## src/rtl/mips_mem_pkg.sv

```systemverilog
// mips_mem_pkg: shared types and constants for the data-memory arbiter slice.
// Holds the arbiter FSM state enum, owner encodings, default bus widths and
// the legal ranges of the latency/starvation parameters.
package mips_mem_pkg;

  typedef enum logic [1:0] {
    IDLE  = 2'd0,
    ISSUE = 2'd1,
    WAIT  = 2'd2,
    RESP  = 2'd3
  } arb_state_t;

  localparam logic OWN_CORE = 1'b0;
  localparam logic OWN_DMA  = 1'b1;

  localparam int DEF_ADDR_W = 32;
  localparam int DEF_DATA_W = 32;

  localparam int READ_LAT_MIN   = 1;
  localparam int READ_LAT_MAX   = 4;
  localparam int STARVE_MAX_MIN = 1;
  localparam int STARVE_MAX_MAX = 15;

  // Width that holds any legal STARVE_MAX value
  localparam int STARVE_CNT_W = 4;

endpackage

```

## src/rtl/mips_arb_starve_cnt.sv

```systemverilog
// mips_arb_starve_cnt: saturating count of consecutive core grants made while
// the DMA side was waiting. sat tells the arbiter that DMA must win next.
module mips_arb_starve_cnt
  import mips_mem_pkg::*;
#(
  parameter int MAX = 8
) (
  input  logic clock,
  input  logic reset,
  input  logic inc,
  input  logic clr,
  output logic sat
);

  logic [STARVE_CNT_W-1:0] cnt;

  // Clear wins over increment; the count sticks at MAX until cleared
  always_ff @(posedge clock) begin
    if (reset) begin
      cnt <= '0;
    end else if (clr) begin
      cnt <= '0;
    end else if (inc && !sat) begin
      cnt <= cnt + STARVE_CNT_W'(1);
    end
  end

  assign sat = (cnt == STARVE_CNT_W'(MAX));

endmodule

```

## src/rtl/mips_dmem_arbiter.sv

```systemverilog
// mips_dmem_arbiter: shares the single data-memory port between the core
// load/store path and a DMA/program-loader requester. One access at a time:
// IDLE (arbitrate) -> ISSUE (strobe) -> WAIT (reads only) -> RESP (ack).
// Optional build macro MIPS_DMEM_ARB_ALIGN_CHK_EN adds core_err/dma_err and
// rejects non-word-aligned addresses without touching memory.
module mips_dmem_arbiter
  import mips_mem_pkg::*;
#(
  parameter int ADDR_W     = DEF_ADDR_W,
  parameter int DATA_W     = DEF_DATA_W,
  parameter int READ_LAT   = 1,
  parameter int STARVE_MAX = 8
) (
  input  logic              GlobalClock,
  input  logic              GlobalReset,
  input  logic              core_req,
  input  logic              core_we,
  input  logic [ADDR_W-1:0] core_addr,
  input  logic [DATA_W-1:0] core_wdata,
  output logic [DATA_W-1:0] core_rdata,
  output logic              core_ack,
  output logic              core_stall,
  input  logic              dma_req,
  input  logic              dma_we,
  input  logic [ADDR_W-1:0] dma_addr,
  input  logic [DATA_W-1:0] dma_wdata,
  output logic [DATA_W-1:0] dma_rdata,
  output logic              dma_ack,
  output logic              mem_re,
  output logic              mem_we,
  output logic [ADDR_W-1:0] mem_addr,
  output logic [DATA_W-1:0] mem_wdata,
  input  logic [DATA_W-1:0] mem_rdata
`ifdef MIPS_DMEM_ARB_ALIGN_CHK_EN
  ,
  output logic              core_err,
  output logic              dma_err
`endif
);

  arb_state_t        state_q, state_d;
  logic              owner_q;
  logic              we_q;
  logic [2:0]        wait_cnt_q;
  logic [ADDR_W-1:0] mem_addr_q;
  logic [DATA_W-1:0] mem_wdata_q;
  logic [DATA_W-1:0] core_rdata_q;
  logic [DATA_W-1:0] dma_rdata_q;

  logic              grant_dma;
  logic              any_req;
  logic              sel_we;
  logic [ADDR_W-1:0] sel_addr;
  logic [DATA_W-1:0] sel_wdata;
  logic              misaligned;
  logic              starve_sat;
  logic              cnt_inc;
  logic              cnt_clr;
  logic              rd_done;

`ifdef MIPS_DMEM_ARB_ALIGN_CHK_EN
  logic              err_q;
`endif

  // Core has fixed priority unless the DMA side has been passed over too often
  always_comb begin
    grant_dma = dma_req & (~core_req | starve_sat);
    any_req   = core_req | dma_req;
    sel_we    = grant_dma ? dma_we    : core_we;
    sel_addr  = grant_dma ? dma_addr  : core_addr;
    sel_wdata = grant_dma ? dma_wdata : core_wdata;
  end

`ifdef MIPS_DMEM_ARB_ALIGN_CHK_EN
  assign misaligned = (sel_addr[1:0] != 2'b00);
`else
  assign misaligned = 1'b0;
`endif

  // Starvation accounting only moves on arbitration (IDLE) cycles
  assign cnt_clr = (state_q == IDLE) & (~dma_req | grant_dma);
  assign cnt_inc = (state_q == IDLE) & core_req & dma_req & ~grant_dma;

  mips_arb_starve_cnt #(
    .MAX(STARVE_MAX)
  ) u_starve_cnt (
    .clock(GlobalClock),
    .reset(GlobalReset),
    .inc  (cnt_inc),
    .clr  (cnt_clr),
    .sat  (starve_sat)
  );

  assign rd_done = (state_q == WAIT) && (wait_cnt_q == 3'(READ_LAT - 1));

  // Next-state logic: rejected (misaligned) requests jump straight to RESP
  always_comb begin
    state_d = state_q;
    case (state_q)
      IDLE:    if (any_req) state_d = misaligned ? RESP : ISSUE;
      ISSUE:   state_d = we_q ? RESP : WAIT;
      WAIT:    if (rd_done) state_d = RESP;
      RESP:    state_d = IDLE;
      default: state_d = IDLE;
    endcase
  end

  // State register, latched access, wait counter and per-owner read data
  always_ff @(posedge GlobalClock) begin
    if (GlobalReset) begin
      state_q      <= IDLE;
      owner_q      <= OWN_CORE;
      we_q         <= 1'b0;
      wait_cnt_q   <= '0;
      mem_addr_q   <= '0;
      mem_wdata_q  <= '0;
      core_rdata_q <= '0;
      dma_rdata_q  <= '0;
`ifdef MIPS_DMEM_ARB_ALIGN_CHK_EN
      err_q        <= 1'b0;
`endif
    end else begin
      state_q <= state_d;
      if (state_q == IDLE && any_req) begin
        owner_q <= grant_dma;
        we_q    <= sel_we;
`ifdef MIPS_DMEM_ARB_ALIGN_CHK_EN
        err_q   <= misaligned;
`endif
        if (!misaligned) begin
          mem_addr_q  <= sel_addr;
          mem_wdata_q <= sel_wdata;
        end
      end
      if (state_q == ISSUE) begin
        wait_cnt_q <= '0;
      end else if (state_q == WAIT) begin
        wait_cnt_q <= wait_cnt_q + 3'd1;
      end
      if (rd_done) begin
        if (owner_q == OWN_DMA) begin
          dma_rdata_q <= mem_rdata;
        end else begin
          core_rdata_q <= mem_rdata;
        end
      end
    end
  end

  assign mem_re     = (state_q == ISSUE) & ~we_q;
  assign mem_we     = (state_q == ISSUE) & we_q;
  assign mem_addr   = mem_addr_q;
  assign mem_wdata  = mem_wdata_q;
  assign core_ack   = (state_q == RESP) & (owner_q == OWN_CORE);
  assign dma_ack    = (state_q == RESP) & (owner_q == OWN_DMA);
  assign core_rdata = core_rdata_q;
  assign dma_rdata  = dma_rdata_q;
  assign core_stall = core_req & ~core_ack;

`ifdef MIPS_DMEM_ARB_ALIGN_CHK_EN
  assign core_err = core_ack & err_q;
  assign dma_err  = dma_ack & err_q;
`endif

endmodule

```

## config.mk

```make
export PLATFORM = asap7
export DESIGN_NAME = mips_dmem_arbiter
export DESIGN_NICKNAME = d
export VERILOG_FILES = /design/src/rtl/mips_mem_pkg.sv /design/src/rtl/mips_arb_starve_cnt.sv /design/src/rtl/mips_dmem_arbiter.sv
export SDC_FILE = /design/constraint.sdc
export NUM_CORES = 1
export LEC_CHECK = 0
export ABC_CLOCK_PERIOD_IN_PS = 225
export CAP_MARGIN = 0
export CORE_AREA = 2 2 17.7 17.9
export CORNER = BC
export CTS_CLUSTER_SIZE = 14
export DETAILED_ROUTE_END_ITERATION = 10
export DIE_AREA = 0 0 19.7 19.9
export DONT_BUFFER_PORTS = 1
export SLEW_MARGIN = 10
export SYNTH_ARGS = -nofsm -noshare
export SYNTH_HDL_FRONTEND = slang
export SYNTH_HIERARCHICAL = 1
export SYNTH_MINIMUM_KEEP_SIZE = 0
export SYNTH_SLANG_ARGS = --single-unit
```

## constraint.sdc

```tcl
# times in ps, capacitances in fF
create_clock -name GlobalClock -period 225 [get_ports GlobalClock]
set_input_delay 56.25 -clock GlobalClock [delete_from_list [all_inputs] [get_ports GlobalClock]]
set_output_delay 56.25 -clock GlobalClock [all_outputs]
set_load 2 [all_outputs]
```

## asap7_excerpts/config.mk

```make
# Some lines of asap7/config.mk
# A value set with ?= is a default, which the design's own settings replace.
export DONT_USE_CELLS          = *x1p*_ASAP7* *xp*_ASAP7*
export DONT_USE_CELLS          += SDF* ICG*
export IO_PLACER_H             ?= M4
export IO_PLACER_V             ?= M5
export PLACE_DENSITY ?= 0.60
export MIN_ROUTING_LAYER       ?= M2
export MIN_CLK_ROUTING_LAYER   ?= M4
export MAX_ROUTING_LAYER       ?= M7
```

## asap7_excerpts/tech.lef

```lef
# Some lines of asap7/lef/asap7_tech_1x_201209.lef
LAYER M1
  TYPE ROUTING ;
  DIRECTION VERTICAL ;
  PITCH 0.036 ;
  WIDTH 0.018 ;
END M1
LAYER M2
  TYPE ROUTING ;
  DIRECTION HORIZONTAL ;
  WIDTH 0.018 ;
  PITCH 0.045 0.036 ;
END M2
LAYER M3
  TYPE ROUTING ;
  DIRECTION VERTICAL ;
  PITCH 0.036 ;
  WIDTH 0.018 ;
END M3
LAYER M4
  TYPE ROUTING ;
  DIRECTION HORIZONTAL ;
  PITCH 0.048 ;
  WIDTH 0.024 ;
END M4
LAYER M5
  TYPE ROUTING ;
  DIRECTION VERTICAL ;
  PITCH 0.048 ;
  WIDTH 0.024 ;
END M5
LAYER M6
  TYPE ROUTING ;
  DIRECTION HORIZONTAL ;
  PITCH 0.064 ;
  WIDTH 0.032 ;
END M6
LAYER M7
  TYPE ROUTING ;
  DIRECTION VERTICAL ;
  PITCH 0.064 ;
  WIDTH 0.032 ;
  TYPE ROUTING ;
  DIRECTION VERTICAL ;
END M7
# Some lines of asap7/lef/asap7sc7p5t_28_R_1x_220121a.lef
SITE asap7sc7p5t
  CLASS CORE ;
  SIZE 0.054 BY 0.270 ;
END asap7sc7p5t
```

## asap7_excerpts/setRC.tcl

```tcl
# Some lines of asap7/setRC.tcl
# Resistance in kohm and capacitance in fF, per um of wire. Final timing uses extracted values instead.
set_layer_rc -layer M2 -resistance 4.62311E-02 -capacitance 1.84542E-01
set_layer_rc -layer M3 -resistance 3.63251E-02 -capacitance 1.53955E-01
set_layer_rc -layer M4 -resistance 2.03083E-02 -capacitance 1.89434E-01
set_layer_rc -layer M5 -resistance 1.93005E-02 -capacitance 1.71593E-01
set_layer_rc -layer M6 -resistance 1.18619E-02 -capacitance 1.76146E-01
set_layer_rc -layer M7 -resistance 1.25311E-02 -capacitance 1.47030E-01
set_wire_rc -signal -resistance 3.23151E-02 -capacitance 1.73323E-01
set_wire_rc -clock -resistance 5.13971E-02 -capacitance 1.44549E-01
```

## asap7_excerpts/cells.lib

```liberty
/* An excerpt, not the whole library; the values are those that the flow read. Cells: for some kinds
   of gate, the type with the most instances after synthesis of the first run. Some cells of the
   worst setup path after layout of the first run are included. Delay tables are given for some arcs
   of that path. Further tables are examples, with their first few index points only. All files have
   the units and conditions of the first. Other cells, attributes and tables are omitted. */
/* asap7/lib/NLDM/asap7sc7p5t_INVBUF_RVT_FF_nldm_220122.lib.gz */
library (asap7sc7p5t_INVBUF_RVT_FF_nldm_211120) {
  delay_model : table_lookup;
  capacitive_load_unit (1,ff);
  leakage_power_unit : "1pW";
  time_unit : "1ps";
  voltage_unit : "1V";
  nom_temperature : 0;
  nom_voltage : 0.77;
  operating_conditions (PVT_0P77V_0C) {
    process : 1;
    temperature : 0;
    voltage : 0.77;
  }
  lu_table_template (delay_template_7x7_x1) {
    variable_1 : input_net_transition;
    variable_2 : total_output_net_capacitance;
  }
  cell (INVx1_ASAP7_75t_R) {
    area : 0.04374;
    leakage_power () {
      value : 32.6162;
    }
    pin (Y) {
      direction : output;
      function : "!A";
      max_capacitance : 46.08;
    }
    pin (A) {
      direction : input;
      capacitance : 0.683716;
    }
  }
  cell (INVx2_ASAP7_75t_R) {
    area : 0.05832;
    pin (Y) {
      direction : output;
      function : "!A";
      max_capacitance : 92.16;
      timing () {
        related_pin : "A";
        timing_sense : negative_unate;
        timing_type : combinational;
        cell_rise (delay_template_7x7_x1) {
          index_1 ("5, 10, 20, 40, 80, 160, 320");
          index_2 ("1.44, 2.88, 5.76, 11.52, 23.04, 46.08, 92.16");
          values ( \
            "4.89116, 6.83512, 10.7036, 18.2808, 33.4802, 63.7118, 124.294", \
            "6.27745, 8.52927, 12.3304, 19.9639, 35.1223, 65.3697, 125.889", \
            "8.25895, 11.2629, 15.8389, 23.4689, 38.5453, 68.7406, 129.233", \
            "10.978, 14.9511, 21.1601, 30.3434, 45.7047, 75.9444, 136.188", \
            "14.7425, 20.1642, 28.4331, 40.8575, 59.4439, 89.9515, 150.031", \
            "20.3441, 27.3995, 38.5863, 55.3843, 80.322, 117.479, 178.268", \
            "28.7247, 38.2065, 52.6754, 75.2637, 109.333, 159.068, 234.122" \
          );
        }
      }
    }
    pin (A) {
      direction : input;
      capacitance : 1.32045;
    }
  }
}
/* asap7/lib/NLDM/asap7sc7p5t_OA_RVT_FF_nldm_211120.lib.gz */
library (asap7sc7p5t_OA_RVT_FF_nldm_211120) {
  power_lut_template (power_template_7x7_x1) {
    variable_1 : input_transition_time;
    variable_2 : total_output_net_capacitance;
  }
  cell (OA211x2_ASAP7_75t_R) {
    area : 0.11664;
    leakage_power () {
      value : 109.87;
    }
    pin (Y) {
      direction : output;
      function : "(A1 * B * C) + (A2 * B * C)";
      max_capacitance : 92.16;
      internal_power () {
        related_pin : "C";
        when : "(!A1 * A2 * B)";
        rise_power (power_template_7x7_x1) {
          index_1 ("5, 10, 20");
          index_2 ("1.44, 2.88, 5.76");
          values ( \
            "0.241871, 0.248194, 0.257926", \
            "0.239628, 0.245737, 0.255553", \
            "0.236844, 0.242005, 0.245015" \
          );
        }
      }
    }
    pin (A1) {
      direction : input;
      capacitance : 0.541166;
    }
    pin (A2) {
      direction : input;
      capacitance : 0.570419;
    }
    pin (B) {
      direction : input;
      capacitance : 0.437017;
    }
    pin (C) {
      direction : input;
      capacitance : 0.447261;
    }
  }
}
/* asap7/lib/NLDM/asap7sc7p5t_SIMPLE_RVT_FF_nldm_211120.lib.gz */
library (asap7sc7p5t_SIMPLE_RVT_FF_nldm_250407) {
  lu_table_template (delay_template_7x7) {
    variable_1 : input_net_transition;
    variable_2 : total_output_net_capacitance;
  }
  cell (OR3x1_ASAP7_75t_R) {
    area : 0.08748;
    pin (Y) {
      direction : output;
      function : "(A) + (B) + (C)";
      max_capacitance : 46.08;
      timing () {
        related_pin : "B";
        timing_sense : positive_unate;
        timing_type : combinational;
        cell_fall (delay_template_7x7) {
          index_1 ("5, 10, 20, 40, 80, 160, 320");
          index_2 ("0.72, 1.44, 2.88, 5.76, 11.52, 23.04, 46.08");
          values ( \
            "19.2169, 21.7814, 26.0397, 33.4254, 47.1044, 73.8192, 127.044", \
            "20.2748, 22.8326, 27.0857, 34.4821, 48.1633, 74.8882, 128.115", \
            "22.4748, 25.0305, 29.2927, 36.6892, 50.3726, 77.0935, 130.352", \
            "25.9875, 28.6273, 33.0291, 40.5594, 54.3197, 81.0686, 134.302", \
            "31.447, 34.216, 38.7115, 46.3394, 60.2711, 87.1582, 140.417", \
            "40.3625, 43.3191, 47.9924, 55.8124, 69.782, 96.7108, 150.181", \
            "54.7927, 58.0733, 63.2417, 71.4313, 85.6963, 112.686, 165.906" \
          );
        }
      }
    }
    pin (A) {
      direction : input;
      capacitance : 0.653695;
    }
    pin (B) {
      direction : input;
      capacitance : 0.613187;
    }
    pin (C) {
      direction : input;
      capacitance : 0.646268;
    }
  }
}
/* asap7/lib/NLDM/asap7sc7p5t_SEQ_RVT_FF_nldm_220123.lib */
library (asap7sc7p5t_SEQ_RVT_FF_nldm_220123) {
  lu_table_template (delay_template_7x7) {
    variable_1 : input_net_transition;
    variable_2 : total_output_net_capacitance;
  }
  power_lut_template (passive_power_template_7x1) {
    variable_1 : input_transition_time;
  }
  cell (DFFHQNx1_ASAP7_75t_R) {
    area : 0.2916;
    leakage_power () {
      value : 150.698;
    }
    pin (QN) {
      direction : output;
      function : "IQN";
      max_capacitance : 46.08;
    }
    pin (CLK) {
      direction : input;
      capacitance : 0.52201;
      internal_power () {
        when : "(!D * !QN)";
        fall_power (passive_power_template_7x1) {
          index_1 ("5, 10");
          values ( \
            "0.729938, 0.724046" \
          );
        }
      }
    }
    pin (D) {
      direction : input;
      capacitance : 0.62135;
    }
    ff (IQN,IQNN) {
      clocked_on : "CLK";
      next_state : "!D";
    }
  }
  cell (DFFHQNx2_ASAP7_75t_R) {
    area : 0.30618;
    pin (QN) {
      direction : output;
      function : "IQN";
      max_capacitance : 92.16;
      timing () {
        related_pin : "CLK";
        timing_sense : non_unate;
        timing_type : rising_edge;
        cell_fall (delay_template_7x7) {
          index_1 ("5, 10, 20, 40, 80, 160, 320");
          index_2 ("1.44, 2.88, 5.76, 11.52, 23.04, 46.08, 92.16");
          values ( \
            "39.9083, 43.9944, 50.5164, 60.307, 76.102, 104.324, 158.391", \
            "41.4538, 45.5373, 52.0612, 61.8517, 77.669, 105.848, 159.919", \
            "44.188, 48.2708, 54.794, 64.5851, 80.403, 108.583, 162.654", \
            "48.1432, 52.2227, 58.7419, 68.5314, 84.3531, 112.534, 166.609", \
            "53.3144, 57.3981, 63.9267, 73.7042, 89.5405, 117.754, 171.809", \
            "59.9845, 64.0592, 70.5744, 80.354, 96.1821, 124.364, 178.501", \
            "68.22, 72.2877, 78.7983, 88.5969, 104.403, 132.608, 186.727" \
          );
        }
      }
    }
    pin (CLK) {
      direction : input;
      capacitance : 0.521959;
    }
    pin (D) {
      direction : input;
      capacitance : 0.621553;
    }
    ff (IQN,IQNN) {
      clocked_on : "CLK";
      next_state : "!D";
    }
  }
}
```

Word-level counts from Yosys, hierarchy flattened
Cells that the tools add are included.
- register bits: 139
- output and inout port bits: 133
- logic and storage cells: 54
- $add $sub $neg: 2
- eq/ne operators: 6
- muxes and demuxes: 7
- bitwise logic cells: 19
- reductions and logical operators: 11
- operators by type and width (kind ; count):
    32-bit 2-to-1 mux ; 2
    1-bit bitwise AND ; 10
    2-bit one-hot mux with 4 select lines ; 1
    1-bit inverter ; 6
    2-bit AND reduction ; 3
    4-bit by 1-bit adder with 4-bit output, second input constant ; 1
    2-bit == test, second input constant ; 2
    4-bit == test, second input constant ; 1
    2-bit 2-to-1 mux ; 2
    2-bit inequality test, second input constant ; 2
    2-bit OR reduction ; 2
    3-bit by 1-bit adder with 3-bit output, second input constant ; 1
    1-bit logical AND ; 3
    3-bit zero test ; 1
    1-bit OR ; 3
    2-bit by 1-bit == test with 1-bit output, second input constant ; 1
    2-bit zero test ; 1
    1-bit 2-to-1 mux ; 2
    1-bit zero test ; 1

Logic depth before layout (Yosys ltp)
Gate-level depths: netlist of the first run.
- word-level depth: 6
- mapped depth: 8
- gate-level depth less buffers: 7

Hierarchy
The synthesis of the first run kept the hierarchy.
- by module, submodules not included (module ; instances ; cells each ; area each (um^2)):
    mips_dmem_arbiter ; 1 ; 763 ; 92.845
    mips_arb_starve_cnt ; 1 ; 24 ; 3.339

Worst setup path after synthesis of the first run
No wires, ideal clock.
- path kind: register -> register
- start point: register u_starve_cnt.cnt[0]
- end point: register mem_addr_q[10], in the netlist mem_addr[10]
- arrival time: 192.8 ps
- path slack: 22.1 ps
- stages on the path, launching flop included: 8
- buffers on the path: 2
- clock period less this slack: 202.9 ps
- cell sequence: DFFHQNx1 -> AND4x2 -> INVx1 -> AO21x1 -> BUFx2 -> BUFx2 -> AND2x2 -> OA211x2
- word-level cells in the longest chain between the ends: 4
- ends and longest elaborated chain (item ; RTL line ; source):
    from (decl) ; mips_arb_starve_cnt.sv:15 ; logic [STARVE_CNT_W-1:0] cnt;
    from (signal assigned) ; mips_arb_starve_cnt.sv:24 ; cnt <= cnt + STARVE_CNT_W'(1);
    4-bit == test ; mips_arb_starve_cnt.sv:28 ; assign sat = (cnt == STARVE_CNT_W'(MAX));
    net starve_sat ; mips_dmem_arbiter.sv:56 ; logic starve_sat;
    1-bit OR ; mips_dmem_arbiter.sv:67 ; grant_dma = dma_req & (~core_req | starve_sat);
    1-bit bitwise AND ; mips_dmem_arbiter.sv:67 ;
    32-bit 2-to-1 mux ; mips_dmem_arbiter.sv:70 ; sel_addr = grant_dma ? dma_addr : core_addr;
    to (signal assigned) ; mips_dmem_arbiter.sv:131 ; mem_addr_q <= sel_addr;
    to (decl) ; mips_dmem_arbiter.sv:45 ; logic [ADDR_W-1:0] mem_addr_q;
The timed path passes the listed nets, and every way through them passes these cells.
A chain may end at the register's enable or synchronous reset.

Worst setup path in the final report of the first run
- start point: register state_q[1]
- end point: output port dma_ack
- word-level cells in the longest chain between the ends: 2
- ends and longest elaborated chain (item ; RTL line ; source):
    from (decl) ; mips_dmem_arbiter.sv:41 ; arb_state_t state_q, state_d;
    from (signal assigned) ; mips_dmem_arbiter.sv:123 ; state_q <= state_d;
    2-bit == test ; mips_dmem_arbiter.sv:155 ; assign dma_ack = (state_q == RESP) & (owner_q == OWN_DMA);
    1-bit bitwise AND ; mips_dmem_arbiter.sv:155 ;
    to (decl) ; mips_dmem_arbiter.sv:28 ; output logic dma_ack,
No other way between the ends.

The excerpt's cells in the synthesized netlist of the first run
- cells by type (cell ; count ; total area (um^2)):
    INVx1 ; 144 ; 6.299
    DFFHQNx1 ; 139 ; 40.532
    OA211x2 ; 98 ; 11.431
    OR3x1 ; 5 ; 0.437
    INVx2 ; 1 ; 0.058
    other types (25) ; 400 ; 37.427
    all cells ; 787 ; 96.184

Worst setup path after layout of the first run, arc by arc
With extracted wires. A load is pins plus wire; the timer also models wire resistance, so a delay can differ from the table's value at that load.
- path kind: register -> output
- clock arrival at the launching flip-flop: 61.0 ps
- arc by arc (cell ; timing arc ; edges ; input wire delay (ps) ; input transition (ps) ; fanout ; load capacitance (fF) ; arc delay (ps)):
    DFFHQNx2 ; CLK->QN ; rise->fall ; 0.0 ; 12.1 ; 4 ; 5.63 ; 51.8
    BUFx6f ; A->Y ; fall->fall ; 1.1 ; 29.4 ; 5 ; 3.96 ; 19.0
    OR3x1 ; B->Y ; fall->fall ; 0.7 ; 8.0 ; 1 ; 1.55 ; 22.7
    INVx2 ; A->Y ; fall->rise ; 0.2 ; 13.4 ; 1 ; 2.66 ; 8.8
- arrival time: 165.8 ps
- required time: 168.8 ps
- path slack: 3.0 ps

==> results of run 1 <==
==> area by class of cell <==
cell class	instances	area (sq um)
fill	1181	138
clock inverter	13	2.10
timing repair buffer	64	5.88
inverter	146	6.55
multi-input combinational	442	43.8
clock buffer	19	4.04
sequential	139	40.5
tap	116	3.38
==> kinds of logic (layout without fill, tap and decap cells) <==
logic type,count (synthesis),after routing,share of synthesized area (%)
DFF,139,139,42.1
and+or+nand+nor,197,197,18.6
AOI/OAI and AO/OA,243,243,26.5
buffers and inverters,206,242,12.4
xor gates and xnor gates,2,2,0.333
==> sequential cells by signal, summed over array words and instances (netlist names) <==
name and flops:
state_q 2, core_rdata 32, owner_q 1, mem_wdata 32, we_q 1, mem_addr 32, u_starve_cnt/cnt 4, wait_cnt_q 3
dma_rdata 32
==> repair_timing <==
item,4_1_cts,5_1_grt
hold buffers,22,11
endpoints found under the hold margin,22,11
resized for setup,11,3
setup buffers,9,2
setup endpoints to repair,5,3
pin swaps,2,1
==> through the flow <==
stage	hold WS [ps]	cell area [sq um]	cells	power (W)
floorplan	50.8	96.2	787	0.00293
global placement	53.1	96.5	864	0.00305
detailed placement	52.8	96.5	864	0.00304
CTS	0.359	105	926	0.00410
global route	1.05	106	939	0.00423
finish	3.62	106	939	0.00410
==> power breakdown <==
part	leakage, nW	internal, W	total (W)	switching [W]
Clock	5.11	0.000559	0.00102	0.000465
Combinational	40.2	0.000676	0.00144	0.000766
Sequential	22.6	0.00145	0.00163	0.000180
Total	67.9	0.00269	0.00410	0.00141
==> critical path, delay by kind of cell, from the launching register on <==
family	cells	cell delay (ps)
AND/OR/NAND/NOR	1	23
buffers and inverters	2	28
flip-flops	1	52
==> placed cells by master, fill, tap and decap left out, drive strengths merged, types with 3 or more instances in the layout <==
cell type  count
AND2          69
CKINVDC        3
OA21          69
NAND2         97
AO21          69
BUF           83
OR3            5
OA211         98
DFFHQN       139
NOR2           3
INV          156
AND3          10
AO32           3
OR4            5
==> layer usage <==
| metal | vias up | part of all wire, % | GRT usage, % |
|---|---|---|---|
| M1 | 2597 | - | - |
| M7 | - | 0 | 0 |
| M2 | 3407 | 34 | 14.3 |
| M4 | 173 | 19 | 7.49 |
| M6 | 0 | 0 | 0 |
| M5 | 2 | 11 | 4.41 |
| M3 | 557 | 36 | 11.4 |
==> final timing paths <==
kind                       startpoint             endpoint  slack (ps)
setup / recovery           state_q[1]              dma_ack           3
hold / removal            GlobalReset  u_starve_cnt/cnt[1]           4
setup reg to reg  u_starve_cnt/cnt[3]        mem_wdata[13]          16
hold reg to reg        core_rdata[14]       core_rdata[14]          52
==> results.tsv, run 1 <==
stage	metric	value	unit
clock_network	cts_sinks	139	
timing	max_freq	4.50	GHz
clock_network	cts_tree	done	
critical_path	cp_slowest_cell	DFFHQNx2	
status	status	completed	
power_and_ir_drop	vdd_drop_max	10.2	mV
timing	drv_slew	0	
global_routing	grt-ovfl-total	0	
yosys	ys_ff_latch	139	
floorplan	die_x	19.7	microns
power_and_ir_drop	power.density	38500	mW/mm^2
drt	drc	0	
drt	wl_m4	488	microns
finish	fin_util	43.5	%
run	maxCapViolations	0	
yosys	synth_area_leaders	DFFHQNx1, OA211x2, NAND2x1	
timing	finalCriticalPeriod	222	ps
finish	syn2layout_area_growth	10.6	%
yosys	ys_seq_area_share	42.1	%
placed_design	pre_cts_slack	24.6	ps
timing	clock_skew	4.52	ps
critical_path	r2r_cells	7	
critical_path	path_cells	BUFx6f, OR3x1, INVx2	
drt	antenna_left	0	
yosys	synth_cell_types	30	
placed_design	place_congestion	0.558	
drt	wl_per_cell	2.71	microns
yosys	synth-main-ff-cell	DFFHQNx1	
clock_network	h-tree-depth	4	
global_routing	grt_util_all_layers	7.45	%
min_path	min_path_type	in -> reg	
min_path	hold_path_depth	2	
drt	wl_m2	864	microns
yosys	synth_most_common_cell	INVx1	
critical_path	cp_slowest_stage_delay	52	ps
timing	period_share	98.7	%
drt	vias	6736	
finish	drive_above_1_share	42.5	%
placed_design	port_buffers	0	
drt	vias_per_cell	7.17	
timing	rsz0062_at_grt	true	
yosys	syn_nets	953	
floorplan	core	244	sq um
yosys	synthTopCellsByCount	INVx1, DFFHQNx1, OA211x2	
timing	max-slew-margin-rel	58.4	%
yosys	synth_cells	787	
clock_network	path_clk_slew	14	ps
clock_network	cts_buffers	17	
clock_network	root_buffer	BUFx4	
finish	final_nets	976	
critical_path	worstPathArrival	166	ps
timing	timing.setup.tns	0	ps
clock_network	clk_latency	63	ps
critical_path	path_class	reg -> out	
timing	worst_slew_pin_slew	133	ps
global_routing	grt_pass1_vias	6153	
critical_path	critPathRequiredTime	169	ps
drt	drt_wl_total	2550	microns
timing	hold_violations	0	
floorplan	initial_core_util	39.4	%
floorplan	io_pins	299	
floorplan	die-area	392	sq um
yosys	synthArstFlopShare	0	%
drt	m3WireLength	911	microns
drt	drtIter0Drc	251	
yosys	yosys.area.top_type	DFFHQNx1	
critical_path	startpoint_type	flip-flop	
yosys	yosys.area.top_type_share	42.1	%
placed_design	dp_hpwl	1880	microns
critical_path	critPathMaxFanout	5	
timing	layout_setup_ws	2.97	ps
drt	drt_first_pass_iters	6	
critical_path	critPathCaptureType	primary output	
global_routing	grt_pass1_wl	3640	microns
power_and_ir_drop	leakage	67.9	nW
yosys	synth.avg_cell_area	0.122	sq um
yosys	yosysWarnings	33	
floorplan	dieHeight	19.9	microns
floorplan	rows	58	
timing	finalSetupViolations	0	
yosys	netlist_area	96.2	sq um
global_routing	grt_start_max_net_pins	71	
clock_network	cts.path.max_buffers	2	
finish	diodes	0	
No activity file was read; power rests on OpenSTA's default activity.
==> run 2: changes to the inputs <==
CORE_AREA = 2 2 19.1 19.3   (was 2 2 17.7 17.9)
DIE_AREA = 0 0 21.1 21.3   (was 0 0 19.7 19.9)
SYNTH_HIERARCHICAL = unset   (was 1)
SYNTH_MINIMUM_KEEP_SIZE = unset   (was 0)
==> run 2 against run 1 <==
  * Core utilization shrank 1.1 points
  * Flip-flop and latch count unchanged
  * Largest power group is now combinational cells
  * Register-to-register slack worse by 19 ps
  * Global-route usage rose by 1.0 points
  * The run now ends with negative setup slack unresolved
  * Critical path type is now reg -> reg
==> results.tsv, run 2 <==
stage	metric	value	unit
yosys	netlist_area	115	sq um
floorplan	initial_core_util	39.8	%
run	maxCapViolations	0	
drt	wl_m4	566	microns
yosys	synth.avg_cell_area	0.131	sq um
finish	diodes	0	
critical_path	critPathRequiredTime	283	ps
placed_design	port_buffers	0	
timing	drv_slew	0	
drt	drt_wl_total	3290	microns
global_routing	grt_util_all_layers	8.46	%
yosys	synthArstFlopShare	0	%
clock_network	cts_sinks	139	
yosys	synth_cell_types	31	
timing	period_share	101	%
critical_path	cp_slowest_cell	DFFHQNx2	
timing	hold_violations	0	
critical_path	critPathMaxFanout	54	
timing	worst_slew_pin_slew	154	ps
clock_network	root_buffer	BUFx4	
critical_path	worstPathArrival	286	ps
finish	syn2layout_area_growth	6.63	%
status	status	finished with violations	
clock_network	clk_latency	64	ps
timing	rsz0062_at_grt	true	
drt	wl_m2	1120	microns
finish	fin_util	42.4	%
yosys	synth_cells	876	
drt	m3WireLength	1310	microns
drt	vias	8220	
drt	drc	0	
finish	drive_above_1_share	39.7	%
floorplan	io_pins	299	
critical_path	cp_slowest_stage_delay	50	ps
clock_network	cts.path.max_buffers	2	
drt	drt_first_pass_iters	3	
power_and_ir_drop	vdd_drop_max	9.69	mV
power_and_ir_drop	power.density	34800	mW/mm^2
yosys	yosysWarnings	1	
floorplan	dieHeight	21.3	microns
critical_path	rr_startpoint	u_starve_cnt.cnt[1]	
placed_design	pre_cts_slack	18.0	ps
critical_path	regToRegSetupSlack	-3	ps
timing	timing.setup.tns	-2.84	ps
global_routing	grt_pass1_wl	4680	microns
floorplan	die_x	21.1	microns
status	violations	negative setup slack	
critical_path	startpoint_type	flip-flop	
critical_path	path_class	reg -> reg	
yosys	yosys.area.top_type_share	35.2	%
critical_path	r2r_cells	5	
clock_network	cts_buffers	17	
yosys	ys_seq_area_share	35.2	%
yosys	yosys.area.top_type	DFFHQNx1	
yosys	synth_most_common_cell	INVx1	
yosys	synthTopCellsByCount	INVx1, DFFHQNx1, OR3x1	
timing	max_freq	4.39	GHz
clock_network	h-tree-depth	4	
floorplan	core	289	sq um
floorplan	rows	63	
timing	layout_setup_ws	-2.84	ps
global_routing	grt_start_max_net_pins	55	
min_path	hold_start	core_req	
critical_path	path_cells	INVx1, OR4x1, BUFx6f, OR3x1, AND5x2	
yosys	synth-main-ff-cell	DFFHQNx1	
min_path	hold_path_depth	2	
power_and_ir_drop	leakage	81.9	nW
drt	vias_per_cell	8.25	
drt	wl_per_cell	3.30	microns
placed_design	place_congestion	0.586	
timing	hold_ws	7.70	ps
yosys	ys_ff_latch	139	
finish	final.fill_count	1398	
placed_design	dp_hpwl	2390	microns
yosys	synth_area_leaders	DFFHQNx1, OR3x1, AND5x2	
timing	max-slew-margin-rel	51.9	%
global_routing	grt-ovfl-total	0	
clock_network	path_clk_slew	13	ps
timing	finalSetupViolations	1	
yosys	syn_nets	1042	
critical_path	critPathCaptureType	flip-flop	
critical_path	timing.rr.end	mem_addr[31]	
finish	final_common_cell	INVx1	
finish	final_nets	1024	
finish	final_cell_mix	INVx1, OR3x1, DFFHQNx1	
floorplan	die-area	449	sq um
drt	drtIter0Drc	149	
timing	finalCriticalPeriod	228	ps
clock_network	cts_tree	done	
timing	clock_skew	5.53	ps
min_path	min_path_type	in -> reg	
min_path	hold_end	owner_q	
global_routing	grt_pass1_vias	7380	
drt	antenna_left	0	
==> run 2: timing repair <==
action                     4_1_cts  5_1_grt
setup buffers                    8        1
hold buffers                     2        0
cloned                           0        0
hold endpoints to repair         4        0
resized for setup               13        8
setup endpoints to repair        5        5
pin swaps                        1        3
==> run 2: cell type report <==
type	count	area (sq um)	area share, %
sequential	139	40.6	33.1
timing repair buffer	42	4.81	3.92
inverter	143	6.43	5.24
tap	126	3.67	3.00
multi-input combinational	515	61.3	50.0
clock buffer	22	4.78	3.90
clock inverter	9	1.08	0.880
==> run 2: cells by family after synthesis <==
group | synth area share (%)
simple gates | 36.6
buf+inv | 11.6
compound gates | 15.9
flops | 35.2
xor+xnor | 0.558
==> run 2: routing by layer <==
| metal | vias to the layer above | track usage, % |
|---|---|---|
| M7 | - | 0 |
| M6 | 0 | 0 |
| M5 | 4 | 4.45 |
| M4 | 199 | 7.17 |
| M3 | 702 | 14.1 |
| M2 | 4301 | 16.5 |
| M1 | 3014 | - |
==> run 2: where the power goes <==
| part | internal, W | leakage (nW) | switching, W |
|---|---|---|---|
| clock | 0.000632 | 5.30 | 0.000425 |
| sequential | 0.00138 | 22.7 | 0.000146 |
| combinational | 0.000771 | 54.0 | 0.000915 |
==> run 2: worst max-delay path by stage <==
| stage | from | end | slack, ps | depth (start not counted) |
|---|---|---|---|---|
| 2_1_floorplan | core_req | mem_addr[3] | 29 | 7 |
| 3_3_place_gp | state_q[0] | dma_rdata[18] | 21 | 5 |
| 3_5_place_dp | state_q[0] | dma_rdata[9] | 18 | 5 |
| 4_1_cts | state_q[1] | dma_ack | -0.5 | 4 |
| 5_1_grt | state_q[1] | dma_ack | -6 | 4 |
| 6_report | u_starve_cnt.cnt[1] | mem_addr[31] | -3 | 5 |
==> run 2: metrics by stage <==
step	area, sq um	power, W	cells
final	123	0.00426	996
after global routing	123	0.00440	996
after CTS	122	0.00429	995
after detailed placement	115	0.00318	954
after global placement	115	0.00319	954
after floorplan	115	0.00304	876
==> run 2: worst max-delay path: cells and delay by family (launching register included) <==
kind                   cells  cell delay, ps
AND/OR/NAND/NOR            3              94
flip-flops                 1              50
buffers and inverters      2              31
==> run 3: changes to the inputs <==
CORE_AREA = 2 2 14.1 26.3   (was 2 2 19.1 19.3)
DIE_AREA = 0 0 16.1 28.3   (was 0 0 21.1 21.3)
==> run 3 against run 2 <==
  * The run now ends clean
  * Final area is 2.0% higher
  * Clock-buffer cell count is 6 higher
  * Routed wire length is 2.0% higher
  * Flip-flop and latch count stayed put
  * Hold slack worse by 2.6 ps
  * Clock power is 25% higher
  * Critical path type is now reg -> out
==> results.tsv, run 3 (synthesis results as in run 2) <==
stage	metric	value	unit
status	status	completed	
drt	drtIter0Drc	187	
global_routing	grt_busiest_layer	M3	
finish	fin_area	125	sq um
critical_path	worstPathArrival	165	ps
timing	finalSetupViolations	0	
floorplan	initial_core_util	39.8	%
drt	vias	8202	
clock_network	clk_latency	59	ps
placed_design	dpl_cell_area	116	sq um
global_routing	use_m3	15.0	%
run	maxCapViolations	0	
critical_path	r2r_cells	8	
timing	period_share	98.3	%
clock_network	h-tree-depth	4	
floorplan	die-area	456	sq um
finish	register_area	40.5	sq um
floorplan	core	289	sq um
power_and_ir_drop	leakage	83.1	nW
finish	diodes	0	
critical_path	critPathRequiredTime	169	ps
clock_network	root_buffer	BUFx8	
timing	drv_slew	0	
min_path	hold_path_depth	2	
timing	max_freq	4.52	GHz
critical_path	path_class	reg -> out	
global_routing	grt_util_m4	8.60	%
clock_network	cts.path.max_buffers	2	
power_and_ir_drop	vdd_drop_max	7.40	mV
finish	drive_above_1_share	39.1	%
timing	max-slew-margin-rel	69.0	%
clock_network	cts_buffers	17	
timing	rsz0062_at_grt	true	
timing	hold_violations	0	
finish	multi_input_area	61.2	sq um
drt	drt_first_pass_iters	5	
floorplan	die_x	16.1	microns
timing	hold_ws	5.15	ps
global_routing	grt-ovfl-total	0	
clock_network	path_clk_slew	9	ps
global_routing	grt_pass1_wl	4720	microns
placed_design	place_congestion	0.587	
clock_network	cts_sinks	139	
timing	finalCriticalPeriod	221	ps
drt	wl_per_cell	3.21	microns
critical_path	startpoint_type	flip-flop	
power_and_ir_drop	power.density	36200	mW/mm^2
timing	worst_slew_pin_slew	99.3	ps
floorplan	rows	89	
finish	syn2layout_area_growth	8.73	%
drt	antenna_left	0	
global_routing	grt_util_all_layers	8.51	%
drt	drt_wl_total	3360	microns
drt	drc	0	
placed_design	port_buffers	0	
floorplan	dieHeight	28.3	microns
global_routing	grt_pass1_vias	7661	
drt	vias_per_cell	7.84	
critical_path	critPathMaxFanout	7	
min_path	min_path_type	in -> reg	
finish	final.fill_count	1396	
finish	final_cell_mix	INVx1, DFFHQNx1, OR3x1	
global_routing	m2_usage	13.8	%
placed_design	dp_hpwl	2470	microns
global_routing	grt_start_max_net_pins	62	
timing	clock_skew	4.47	ps
clock_network	cts_tree	done	
critical_path	critPathCaptureType	primary output	
floorplan	io_pins	299	
finish	final_nets	1022	
==> run 3: what timing repair did <==
action                                  CTS  global route
setup buffers                             4             5
pin swaps                                 0             1
gates cloned                              0             0
hold buffers                              1             0
resized for setup                        10             4
endpoints found under the setup margin    4             3
endpoints found under the hold margin     3             0
==> run 3: worst paths after layout <==
check,to,startpoint,slack (ps)
worst max-delay path,dma_ack,state_q[1],4
worst min-delay path,u_starve_cnt.cnt[2],GlobalReset,5
worst max register to register,mem_wdata[23],state_q[1],11
worst min register to register,wait_cnt_q[2],wait_cnt_q[2],49
==> run 3: final cells by class <==
cell class              count  share of cell area (%)
multi-input cells         515                    49.0
flip-flops and latches    139                    32.4
clock buffers              28                    5.70
inverters                 143                    5.12
well taps                 178                    4.15
repair buffers             40                    3.49
clock inverters             3                   0.175
==> run 3: layer usage <==
| metal | up-vias | routed length, microns |
|---|---|---|
| M1 | 3010 | - |
| M2 | 4267 | 1000 |
| M3 | 720 | 1380 |
| M4 | 191 | 660 |
| M5 | 8 | 297 |
| M6 | 6 | 5 |
| M7 | - | 12 |
==> run 3: where the power goes <==
group | total (W) | internal, W | switching, W
Combinational | 0.00168 | 0.000763 | 0.000917
Clock | 0.00132 | 0.000891 | 0.000431
Sequential | 0.00153 | 0.00138 | 0.000146
Total | 0.00453 | 0.00303 | 0.00149
==> run 3: through the flow <==
step / power, W / util, % / worst slack, ps / TNS [ps] / cells
final: 0.00453 / 43.2 / 3.73 / 0 / 1046
after global routing: 0.00467 / 43.2 / -2.13 / -2.17 / 1046
after CTS: 0.00453 / 43.0 / -0.547 / -1.03 / 1041
after detailed placement: 0.00317 / 40.2 / 21.7 / 0 / 1005
after global placement: 0.00317 / 40.2 / 22.8 / 0 / 1005
after floorplan: 0.00304 / - / 28.9 / 0 / 876
==> run 3: critical path: stages (launching register included) <==
cell      delay [ps]
DFFHQNx1          40
BUFx6f            19
BUFx12f           14
OR3x1             23
INVx2              9
